$ cat src/rtl/ps2_keyboard_rx.sv
// PS/2 keyboard receiver: synchronizes and deglitches the keyboard lines, frames
// 11-bit serial words and decodes make/break/extended scan-code events.
module ps2_keyboard_rx #(
  parameter int FILTER_LEN     = 8,
  parameter int TIMEOUT_CYCLES = 25000
) (
  input  logic       CLK_25MHZ,
  input  logic       RESET,
  input  logic       PS2_CLK,
  input  logic       PS2_DATA,
  output logic       KEY_VALID,
  output logic [7:0] KEY_CODE,
  output logic       KEY_EXTENDED,
  output logic       KEY_RELEASED,
  output logic       FRAME_ERROR
);

  localparam int FW = $clog2(FILTER_LEN + 1);
  localparam int TW = $clog2(TIMEOUT_CYCLES + 1);

  typedef enum logic [1:0] {IDLE, SHIFT, PARITY, STOP} state_t;

  logic          clk_s1, clk_s2, dat_s1, dat_s2;
  logic          filt_clk, filt_prev;
  logic [FW-1:0] filt_cnt;
  logic          fall;

  state_t        state, state_n;
  logic [2:0]    bit_cnt, bit_cnt_n;
  logic [7:0]    shift_reg, shift_n;
  logic          par_bit, par_n;
  logic [TW-1:0] tmo_cnt, tmo_n;
  logic          pend_ext, pend_ext_n, pend_rel, pend_rel_n;
  logic          valid_n, err_n, ext_n, rel_n;
  logic [7:0]    code_n;

  // Line conditioning: the filtered clock only follows the synchronized clock
  // once it has held its new level for FILTER_LEN consecutive samples.
  always_ff @(posedge CLK_25MHZ or posedge RESET) begin
    if (RESET) begin
      clk_s1    <= 1'b1;
      clk_s2    <= 1'b1;
      dat_s1    <= 1'b1;
      dat_s2    <= 1'b1;
      filt_clk  <= 1'b1;
      filt_prev <= 1'b1;
      filt_cnt  <= '0;
    end else begin
      clk_s1    <= PS2_CLK;
      clk_s2    <= clk_s1;
      dat_s1    <= PS2_DATA;
      dat_s2    <= dat_s1;
      filt_prev <= filt_clk;
      if (clk_s2 == filt_clk) begin
        filt_cnt <= '0;
      end else if (filt_cnt == FW'(FILTER_LEN - 1)) begin
        filt_clk <= clk_s2;
        filt_cnt <= '0;
      end else begin
        filt_cnt <= filt_cnt + FW'(1);
      end
    end
  end

  assign fall = filt_prev & ~filt_clk;

  always_ff @(posedge CLK_25MHZ or posedge RESET) begin
    if (RESET) begin
      state        <= IDLE;
      bit_cnt      <= '0;
      shift_reg    <= '0;
      par_bit      <= 1'b0;
      tmo_cnt      <= '0;
      pend_ext     <= 1'b0;
      pend_rel     <= 1'b0;
      KEY_VALID    <= 1'b0;
      KEY_CODE     <= '0;
      KEY_EXTENDED <= 1'b0;
      KEY_RELEASED <= 1'b0;
      FRAME_ERROR  <= 1'b0;
    end else begin
      state        <= state_n;
      bit_cnt      <= bit_cnt_n;
      shift_reg    <= shift_n;
      par_bit      <= par_n;
      tmo_cnt      <= tmo_n;
      pend_ext     <= pend_ext_n;
      pend_rel     <= pend_rel_n;
      KEY_VALID    <= valid_n;
      KEY_CODE     <= code_n;
      KEY_EXTENDED <= ext_n;
      KEY_RELEASED <= rel_n;
      FRAME_ERROR  <= err_n;
    end
  end

  // Frame sequencing and prefix decoding; event outputs register one cycle
  // after the stop-bit sample.
  always_comb begin
    state_n    = state;
    bit_cnt_n  = bit_cnt;
    shift_n    = shift_reg;
    par_n      = par_bit;
    tmo_n      = (state == IDLE) ? '0 : tmo_cnt + TW'(1);
    pend_ext_n = pend_ext;
    pend_rel_n = pend_rel;
    valid_n    = 1'b0;
    err_n      = 1'b0;
    code_n     = KEY_CODE;
    ext_n      = KEY_EXTENDED;
    rel_n      = KEY_RELEASED;

    if (fall) begin
      tmo_n = '0;
    end

    case (state)
      IDLE: begin
        if (fall && !dat_s2) begin
          state_n   = SHIFT;
          bit_cnt_n = '0;
        end
      end
      SHIFT: begin
        if (fall) begin
          shift_n   = {dat_s2, shift_reg[7:1]};
          bit_cnt_n = bit_cnt + 3'd1;
          if (bit_cnt == 3'd7) begin
            state_n = PARITY;
          end
        end
      end
      PARITY: begin
        if (fall) begin
          par_n   = dat_s2;
          state_n = STOP;
        end
      end
      STOP: begin
        if (fall) begin
          state_n = IDLE;
          if (dat_s2 && ((^shift_reg) ^ par_bit)) begin
            if (shift_reg == 8'hE0) begin
              pend_ext_n = 1'b1;
            end else if (shift_reg == 8'hF0) begin
              pend_rel_n = 1'b1;
            end else begin
              valid_n    = 1'b1;
              code_n     = shift_reg;
              ext_n      = pend_ext;
              rel_n      = pend_rel;
              pend_ext_n = 1'b0;
              pend_rel_n = 1'b0;
            end
          end else begin
            err_n      = 1'b1;
            pend_ext_n = 1'b0;
            pend_rel_n = 1'b0;
          end
        end
      end
      default: state_n = IDLE;
    endcase

    // A stalled keyboard clock abandons the partial frame.
    if (state != IDLE && !fall && tmo_cnt == TW'(TIMEOUT_CYCLES - 1)) begin
      state_n    = IDLE;
      tmo_n      = '0;
      err_n      = 1'b1;
      pend_ext_n = 1'b0;
      pend_rel_n = 1'b0;
    end
  end

endmodule

$ cat config.mk
export PLATFORM = asap7
export DESIGN_NAME = ps2_keyboard_rx
export DESIGN_NICKNAME = d
export VERILOG_FILES = /design/src/rtl/ps2_keyboard_rx.sv
export SDC_FILE = /design/constraint.sdc
export NUM_CORES = 1
export LEC_CHECK = 0
export ABC_AREA = 1
export BUFFER_PORTS_ARGS = -buffer_cell BUFx2_ASAP7_75t_R
export CAP_MARGIN = 20
export CORE_AREA = 1 1 8.7 10.4
export CORNER = TC
export CTS_CLUSTER_DIAMETER = 25
export CTS_CLUSTER_SIZE = 40
export DETAILED_ROUTE_END_ITERATION = 6
export DIE_AREA = 0 0 9.7 11.4
export HOLD_SLACK_MARGIN = 6.0
export PLACE_DENSITY = 0.81
export SLEW_MARGIN = 15
export SYNTH_ARGS = -nofsm -noshare
export SYNTH_HDL_FRONTEND = slang
export SYNTH_SLANG_ARGS = --single-unit
$ cat constraint.sdc
# times in ps, capacitances in fF
create_clock -name CLK_25MHZ -period 400 [get_ports CLK_25MHZ]
set_clock_uncertainty 20 [all_clocks]
set_input_delay 20 -clock CLK_25MHZ [delete_from_list [all_inputs] [get_ports CLK_25MHZ]]
set_output_delay 20 -clock CLK_25MHZ [all_outputs]
set_load 1 [all_outputs]
Word-level counts from Yosys, hierarchy flattened. Cells that the tools add are included.

Output and inout port bits: 12. Register bits: 53. Logic and storage cells: 102.

Bitwise gates (word level): 6. Mux-type cells: 36. Equal/unequal tests: 18. Reduce and logical (&&, ||, !) cells: 20. $add $sub $neg: 3.

Operators by type and width (number): two-way mux 15 bit (3); two-way mux 1 bit (21); equality test 8 bit, second input constant (2); adder 15 x 1 -> 15 bit, second input constant (1); equality test 15 bit, second input constant (1); two-way mux 2 bit (6); != test 3 bit, second input constant (4); AND reduction 5 bit (2); AND reduction 3 bit (3); two-way mux 4 bit (2); one-hot mux 2 bit (4 select lines) (1); nonzero test 2 bit (4); parity 8 bit (1); two-way mux 3 bit (2); one-hot mux 3 bit (2 select lines) (1); AND reduction 2 bit (3); adder 4 x 1 -> 4 bit, second input constant (1); equality test 2 bit, second input constant (2); equality test 4 x 3 -> 1 bit, second input constant (1); logical AND 1 bit (4); != test 4 x 3 -> 1 bit, second input constant (1); NOT 1 bit (4); adder 3 x 1 -> 3 bit, second input constant (1); equality test 3 bit, second input constant (1); 10 further kinds (11).

Logic depth before layout (Yosys ltp). Gate-level depths: netlist of run 1.

Depth after elaboration: 7. Mapped depth: 11. Depth with buffers taken out: 9.

Worst setup path before layout of run 1. No wires, ideal clock.

Path kind: reg-to-reg. From: register shift_reg[3]. To: register KEY_CODE[0]. Setup slack: 85.4 ps. Library setup time: 28.4 ps. Buffers on the path: 1. Period minus slack after synthesis: 314.6 ps. Arrival time: 266.2 ps. Stages on the path, launching flop included: 11. Cells stage by stage: DFFASRHQNx1 -> XNOR2x1 -> XOR2x1 -> INVx1 -> NOR3x1 -> OAI21x1 -> INVx2 -> NAND2x2 -> BUFx12f -> NAND2x2 -> OAI21x1.

Longest elaborated chain between the ends: 4. Elaborated cells between the ends (all ways): 8.

RTL lines: start, declared (line 30) `logic [7:0] shift_reg, shift_n;`; start signal, assigned (line 84) `shift_reg <= shift_n;`; parity 8 bit (line 142) `if (dat_s2 && ((^shift_reg) ^ par_bit)) begin`; bitwise XOR 1 bit (line 142); logical AND 1 bit (line 142); AND reduction 5 bit (no source line) *; end signal, assigned (line 90) `KEY_CODE <= code_n;`; end, declared (line 12) `output logic [7:0] KEY_CODE,`.

Mark *: on every way between the ends. The rest lies on a longest branch, timed or not. A chain may end at the register's enable or synchronous reset.

Worst setup path after layout of run 1.
From: register shift_reg[5]. To: register KEY_CODE[0].

The elaborated chain is that of the path after synthesis.

==> flow_summary.toml, run 1 <==
[status]
outcome = "complete, no violations"

[drt]
drc_errors = 0
routed_wl_um = 569
ant_nets = 0
wl_per_cell_um = 1.30
route.m4.wl_um = 31
routed_via_density = 5.81
drt_iter0_drc = 26
m3_length_um = 314
vias = 2551
dr.pass1.iters = 3
drt-m2-wl_um = 210

[die]
dieArea_um2 = 111
coreArea_um2 = 70.4
die_x_um = 9.70
die_h_um = 11.4
core.rowCount = 34
ioPinCount = 16
floorplan.initialDensity = 0.594

[global_route]
gr-usage-all-layers = 0.0677
grt_remaining_overflow = 0
grt_max_degree = 33
grt_pass1_wl_um = 1030
grt_pass1_vias = 2446

[logic_synthesis]
avgSynthCellArea_um2 = 0.147
ys_types = 31
yosys_warnings = 1
yosys.area.top_type = "DFFASRHQNx1"
ys_ff_latch = 53
synth_cells = 284
synthesis.area_um2 = 41.8
yosys.area.top_type_share = 0.480
synth_seq_area_share = 0.480
synthTopCellsByArea = "DFFASRHQNx1 (48%), OAI21x1 (6.4%), INVx1 (5.0%), NOR2x1 (4.8%), NAND2x1 (4.2%)"

[power]
leakagePower_nw = 33.6
combPwrFrac = 0.379
clockPowerShare = 0.212
p_seq_frac = 0.409
p_int_mw = 0.187
power-per-cell-area_mw_per_mm2 = 7040
power_mw = 0.342
p_sw_frac = 0.452
power_switching_mw = 0.155
ir_drop_uv = 1940

[placement]
dpl_cell_area_um2 = 46.7
hpwl_um = 437
gp_congestion = 0.536
dp.cells = 417
dp_slack_ps = 43.0
port_buffers = 15

[setup_path]
cp_max_fo = 18
crit_type = "flip-flop to flip-flop"
cp.arrival_ps = 388
startpoint_type = "flip-flop"
endpoint_kind = "flip-flop"
cp_data_required_time_ps = 427
r2r_start = "shift_reg[5]"
startpoint = "shift_reg[5]"

[clocking]
clock_path_buffers = 2
htreeDepth = 2
cts_setup_buffers = 0
cts_sinks = 53
cts-root-buf = "BUFx2"
cts-buffers-inserted = 5
clk_latency_ps = 62
path_clk_slew_ps = 55
cts_tree = "done"

[job]
max-cap-violations = 0

[sta]
slew_headroom = 0.693
slew_violations = 0
fmax_mhz = 2780
holdWs_ps = 14.8
worst_pin_slew_ps = 98.1
min_period_ps = 360
tns_ps = 0
final.setup.worst_slack_ps = 39.7
fin_crit_sh = 0.901
hold_viol_final = 0
rsz0062_at_grt = "no"
setup_viol = 0

[layout]
final_area_um2 = 48.6
final_core_util = 0.690
layout_common_cells = "DFFASRHQNx1 (53), TIEHIx1 (53), INVx1 (47)"
layout-drive-gt1-share = 0.216
syn_to_final_growth_pct = 16.1
fin_nets = 374
largest_reg_flops = 15
stdcell_count = 439
diodes = 0

[min_path]
worstHoldStart = "PS2_DATA"
min_path_type = "primary input to flip-flop"
[synth_stat cells]
| cell | n |
|---|---|
| DFFASRHQNx1 | 53 |
| INVx1 | 48 |
| NOR2x1 | 23 |
| OAI21x1 | 23 |
| NAND2x1 | 20 |
| AO21x1 | 19 |
| AND3x1 | 15 |
| NAND2x2 | 11 |
| AOI21x1 | 8 |
| OR3x1 | 8 |
| AND2x2 | 7 |
| OA21x2 | 6 |
| AND4x1 | 4 |
| BUFx6f | 4 |
| INVx2 | 4 |
| NAND3x1 | 4 |
| OR4x1 | 4 |
| NOR2x2 | 3 |
| NOR3x1 | 3 |
| XOR2x1 | 3 |
| XOR2x2 | 3 |
| XNOR2x1 | 2 |
| AND3x4 | 1 |
| AND5x1 | 1 |
| AOI211x1 | 1 |
| BUFx12f | 1 |
| BUFx2 | 1 |
| INVx3 | 1 |
| OR2x2 | 1 |
| TIEHIx1 | 1 |
| XNOR2x2 | 1 |
[kinds of logic after synthesis]
kind of cell    count (synthesis)  share of synthesized area
simple gates                  105                      0.258
buf+inv                        59                     0.0795
compound gates                 57                      0.145
flops                          53                      0.480
xor+xnor                        9                     0.0363
other cells                     1                    0.00105
[timing repair]
action	CTS	global route
endpoints found under the setup margin	0	0
hold buffers	14	0
endpoints found under the hold margin	23	0
gates resized for setup	0	0
[final cells by class]
type / instances / area, µm²
clock buffers: 5 / 0.365
fillers: 363 / 21.8
well taps: 68 / 1.98
multi-input cells: 171 / 18.4
tie cells: 53 / 2.32
clock inverters: 3 / 0.510
inverters: 53 / 2.42
flip-flops and latches: 53 / 20.1
repair buffers: 33 / 2.52
[power by group through the flow]
stage	logic (mW)	registers, mW	clock network [mW]
2_1_floorplan	0.119	0.142	0
3_3_place_gp	0.125	0.143	0
3_5_place_dp	0.127	0.144	0
4_1_cts	0.129	0.140	0.0735
5_1_grt	0.137	0.141	0.0776
6_report	0.129	0.140	0.0725
[critical path: stages (launching register included)]
cell	delay [ps]
DFFASRHQNx1	100
XOR2x1	47
NOR2x1	21
OAI21x1	19
AOI21x1	14
OAI21x1	22
INVx2	13
NAND2x2	22
BUFx6f	38
NAND2x2	14
OAI21x1	9
[per-layer routing]
metal  GRT usage  part of all wire  up-vias
M7             0                 0        -
M6             0                 0        0
M5        0.0200             0.023        0
M4        0.0150             0.054       12
M3         0.151              0.55       88
M2         0.143              0.37     1442
M1             -                 -     1009
[worst paths after layout]
path | endpoint | slack [ps] | depth (start not counted)
setup / recovery | KEY_CODE[0] | 40 | 10
hold / removal | dat_s1 | 15 | 6
setup reg to reg | KEY_CODE[0] | 40 | 10
hold reg to reg | dat_s2 | 21 | 1
max in group asynchronous | filt_prev | 280 | 6
min in group asynchronous | shift_reg[1] | 15 | 6
(Power assumes the default switching activity.)
==> inputs of run 2 (changes only) <==
Settings changed: CORE_AREA 1 1 8.7 10.4 to 1 1 9.4 9.6, DIE_AREA 0 0 9.7 11.4 to 0 0 10.4 10.6, TNS_END_PERCENT set to 1.
==> flow_summary.toml, run 2 (synthesized netlist as in run 1, its figures left out) <==
[clocking]
cts_sinks = 53
cts-buffers-inserted = 5
cts_tree = "done"
clock_path_buffers = 2
clk_latency_ps = 62
cts_setup_buffers = 0
post_cts_resized = 0
path_clk_slew_ps = 52
cts-root-buf = "BUFx2"
htreeDepth = 2
hold_buffers = 15

[job]
max-cap-violations = 0

[die]
ioPinCount = 16
die_h_um = 10.6
dieArea_um2 = 110
floorplan.initialDensity = 0.597
core.rowCount = 31
coreArea_um2 = 70.1
die_x_um = 10.4

[layout]
diodes = 0
syn_to_final_growth_pct = 15.9
fin_nets = 376
layout-drive-gt1-share = 0.220
final_area_um2 = 48.4
stdcell_count = 435
final_core_util = 0.692
layout_common_cells = "DFFASRHQNx1 (53), TIEHIx1 (53), INVx1 (47)"
largest_reg_flops = 15
fill_cells = 347

[status]
outcome = "complete, no violations"

[drt]
routed_wl_um = 578
routed_via_density = 5.75
dr.pass1.iters = 3
drc_errors = 0
ant_nets = 0
wl_per_cell_um = 1.33
drt_iter0_drc = 62
vias = 2503

[global_route]
grt_pass1_wl_um = 1010
grt_max_degree = 27
gr-usage-all-layers = 0.0689
grt_pass1_vias = 2426
grt_remaining_overflow = 0

[setup_path]
cp_max_fo = 21
startpoint_type = "flip-flop"
cp_data_required_time_ps = 420
crit_type = "flip-flop to flip-flop"
endpoint_kind = "flip-flop"
cp.arrival_ps = 372

[placement]
port_buffers = 15
dp_slack_ps = 53.1
hpwl_um = 446
dpl_cell_area_um2 = 46.6
gp_congestion = 0.549
dp.cells = 412

[power]
ir_drop_uv = 2420
leakagePower_nw = 33.9
power-per-cell-area_mw_per_mm2 = 7230

[sta]
min_period_ps = 352
final.setup.worst_slack_ps = 48.4
hold_viol_final = 0
slew_headroom = 0.723
setup_viol = 0
slew_violations = 0
fmax_mhz = 2840
fin_crit_sh = 0.879
rsz0062_at_grt = "no"
worst_pin_slew_ps = 88.6
tns_ps = 0

[min_path]
min_path_type = "primary input to async pin"
-- run 2: stage by stage --
stage | power [mW] | hold WS [ps]
detailed placement | 0.274 | 5.47
global placement | 0.271 | 5.36
floorplan | 0.261 | -10.4
global route | 0.364 | 6.91
CTS | 0.352 | 8.14
finish | 0.350 | 10.6
-- run 2: per-layer routing --
layer	vias to the layer above	wire, µm	GRT usage
M1	1015	-	-
M2	1387	215	0.146
M3	85	307	0.148
M4	16	39	0.0200
M5	0	15	0.0208
M6	0	0	0
M7	-	0	0
-- run 2: report_power, final --
| group | internal, mW | switching, mW | total, mW | leakage (nW) |
|---|---|---|---|---|
| Clock | 0.0264 | 0.0516 | 0.0781 | 0.904 |
| Sequential | 0.122 | 0.0174 | 0.140 | 7.81 |
| Combinational | 0.0495 | 0.0830 | 0.132 | 25.2 |
| Total | 0.198 | 0.152 | 0.350 | 33.9 |
-- run 2: worst paths after layout --
path | to | slack (ps) | depth (start not counted) | start
min in group CLK_25MHZ | dat_s1 | 18 | 6 | PS2_DATA
max reg2reg | KEY_CODE[7] | 48 | 10 | shift_reg[5]
min reg2reg | clk_s2 | 25 | 1 | clk_s1
max in group asynchronous | bit_cnt[0] | 270 | 7 | RESET
max | KEY_CODE[7] | 48 | 10 | shift_reg[5]
min | dat_s1 | 11 | 6 | RESET
-- run 2: cell type report --
| cell class | instances | area, µm² | share of cell area |
|---|---|---|---|
| clock buffer | 6 | 0.569 | 0.0117 |
| clock inverter | 2 | 0.204 | 0.00421 |
| inverter | 53 | 2.42 | 0.0500 |
| multi-input combinational | 171 | 18.4 | 0.379 |
| sequential | 53 | 20.1 | 0.415 |
| tap | 62 | 1.81 | 0.0373 |
| tie | 53 | 2.32 | 0.0478 |
| timing repair buffer | 35 | 2.68 | 0.0554 |
-- run 2: critical path, stage by stage, from the launching register on --
cell	delay (ps)
DFFASRHQNx1	98
XOR2x1	46
NOR2x1	20
OAI21x1	19
AOI21x1	14
OAI21x1	23
INVx2	14
NAND2x2	11
BUFx6f	34
NAND2x1	18
OAI21x1	10
==> inputs of run 3 (changes only) <==
--- a/config.mk
+++ b/config.mk
@@ -8,5 +8,4 @@
 export ABC_AREA = 1
-export BUFFER_PORTS_ARGS = -buffer_cell BUFx2_ASAP7_75t_R
 export CAP_MARGIN = 20
-export CORE_AREA = 1 1 9.4 9.6
+export CORE_AREA = 1 1 9.3 9.5
 export CORNER = TC
@@ -15,3 +14,4 @@
 export DETAILED_ROUTE_END_ITERATION = 6
-export DIE_AREA = 0 0 10.4 10.6
+export DIE_AREA = 0 0 10.3 10.5
+export DONT_BUFFER_PORTS = 1
 export HOLD_SLACK_MARGIN = 6.0
--- a/constraint.sdc
+++ b/constraint.sdc
@@ -5,2 +5,2 @@
 set_output_delay 20 -clock CLK_25MHZ [all_outputs]
-set_load 1 [all_outputs]
+set_load 0.5 [all_outputs]
==> flow_summary.toml, run 3 (synthesized netlist as in run 1, its figures left out) <==
[job]
max-cap-violations = 0

[setup_path]
crit_slowest_cell = "DFFASRHQNx1"
startpoint_type = "flip-flop"
critPathTopFamily = "flip-flops"
endpoint_kind = "flip-flop"
slowest_delay_ps = 98
cp.arrival_ps = 380
path_buf_inv = 2
cp_data_required_time_ps = 419
cp_max_fo = 8
crit_type = "flip-flop to flip-flop"
crit_top_cell = "OAI21x1"
critical_path.cell_chain = "XOR2x1 > NOR2x1 > OAI21x1 > AOI21x1 > OAI21x1 > INVx2 > NAND2x2 > BUFx3 > NAND2x2 > OAI21x1"

[sta]
tns_ps = 0
fin_crit_sh = 0.903
final.setup.worst_slack_ps = 38.7
slew_violations = 0
worst_pin_slew_ps = 129
rsz0062_at_grt = "no"
min_period_ps = 361
slew_headroom = 0.598
setup_viol = 0
fmax_mhz = 2770
hold_viol_final = 0

[global_route]
grt_pass1_wl_um = 1070
gr-usage-all-layers = 0.0744
m4_usage = 0.0198
grt_max_degree = 29
grtUsagem3 = 0.159
m2_usage = 0.169
top_usage_layer = "M2"
grt_pass1_vias = 2429
grt_remaining_overflow = 0

[clocking]
cts-buffers-inserted = 5
cts-root-buf = "BUFx2"
cts_sinks = 53
cts_setup_buffers = 0
clk_latency_ps = 58
cts_tree = "done"
htreeDepth = 2
clock_path_buffers = 2
path_clk_slew_ps = 48

[drt]
dr.pass1.iters = 3
ant_nets = 0
routed_via_density = 5.93
wl_per_cell_um = 1.43
drc_errors = 0
vias = 2528
routed_wl_um = 610
drt_iter0_drc = 37

[status]
outcome = "complete, no violations"

[die]
coreArea_um2 = 69.2
ioPinCount = 16
dieArea_um2 = 108
core.rowCount = 31
floorplan.initialDensity = 0.605
die_x_um = 10.3
die_h_um = 10.5

[layout]
syn_to_final_growth_pct = 14.4
final_core_util = 0.692
diodes = 0
layout_common_cells = "DFFASRHQNx1 (53), TIEHIx1 (53), INVx1 (47)"
fin_nets = 367
layout-drive-gt1-share = 0.201
largest_reg_flops = 15

[placement]
dp_slack_ps = 43.6
gp_congestion = 0.538
port_buffers = 0
hpwl_um = 470

[power]
power-per-cell-area_mw_per_mm2 = 7270
leakagePower_nw = 33.0
ir_drop_uv = 2150

[min_path]
min_path_type = "primary input to async pin"
==> run 3: changes by cell type in the layout (fill, tap and decap cells not counted) <==
cell,before,now
BUFx10,1,0
INVx3,1,2
BUFx8,0,1
BUFx2,35,22
BUFx6f,1,2
BUFx3,4,7
INVx6,1,0
==> run 3: final cells by class <==
cell class	instances	area (µm²)
clock inverter	2	0.160
inverter	53	2.42
tap	62	1.81
fill	336	21.3
tie	53	2.32
sequential	53	20.1
clock buffer	6	0.539
timing repair buffer	26	2.14
multi-input combinational	171	18.4
==> run 3: worst register-to-register path: stages (launching register included) <==
cell,delay (ps)
DFFASRHQNx1,98
XOR2x1,47
NOR2x1,20
OAI21x1,18
AOI21x1,15
OAI21x1,23
INVx2,14
NAND2x2,30
BUFx3,37
NAND2x2,12
OAI21x1,8
==> run 3: layer usage <==
metal	vias up	share of wire	wire [µm]
M7	-	0	0
M6	0	0	0
M5	0	0.011	7
M4	9	0.074	45
M3	90	0.54	327
M2	1431	0.38	230
M1	998	-	-
==> run 3: worst paths after layout <==
kind                              startpoint      endpoint  slack [ps]  cells after the start
worst min-delay path                   RESET      state[0]          11                      6
max in group asynchronous              RESET      filt_clk         282                      5
worst max-delay path            shift_reg[5]  KEY_EXTENDED          39                     10
worst max register to register  shift_reg[5]  KEY_EXTENDED          39                     10
min in group CLK_25MHZ               PS2_CLK        clk_s1          18                      6
worst min register to register        clk_s1        clk_s2          25                      1
==> run 3: repair_timing <==
item | 4_1_cts | 5_1_grt
endpoints found under the hold margin | 30 | 0
resized for setup | 0 | 0
hold buffers | 17 | 0
==> run 3: through the flow <==
step / instances / hold WS, ps / total power, mW / instance area, µm²
global placement: 401 / -10.3 / 0.274 / 45.9
global route: 426 / 14.0 / 0.362 / 47.8
CTS: 426 / 12.9 / 0.349 / 47.8
finish: 426 / 11.4 / 0.348 / 47.8
detailed placement: 401 / -10.3 / 0.277 / 45.9
floorplan: 336 / -10.4 / 0.261 / 44.1
==> run 3: report_power, final <==
group	internal [mW]	switching, mW	total (mW)
registers	0.122	0.0149	0.137
logic	0.0527	0.0860	0.139
clock network	0.0235	0.0488	0.0723
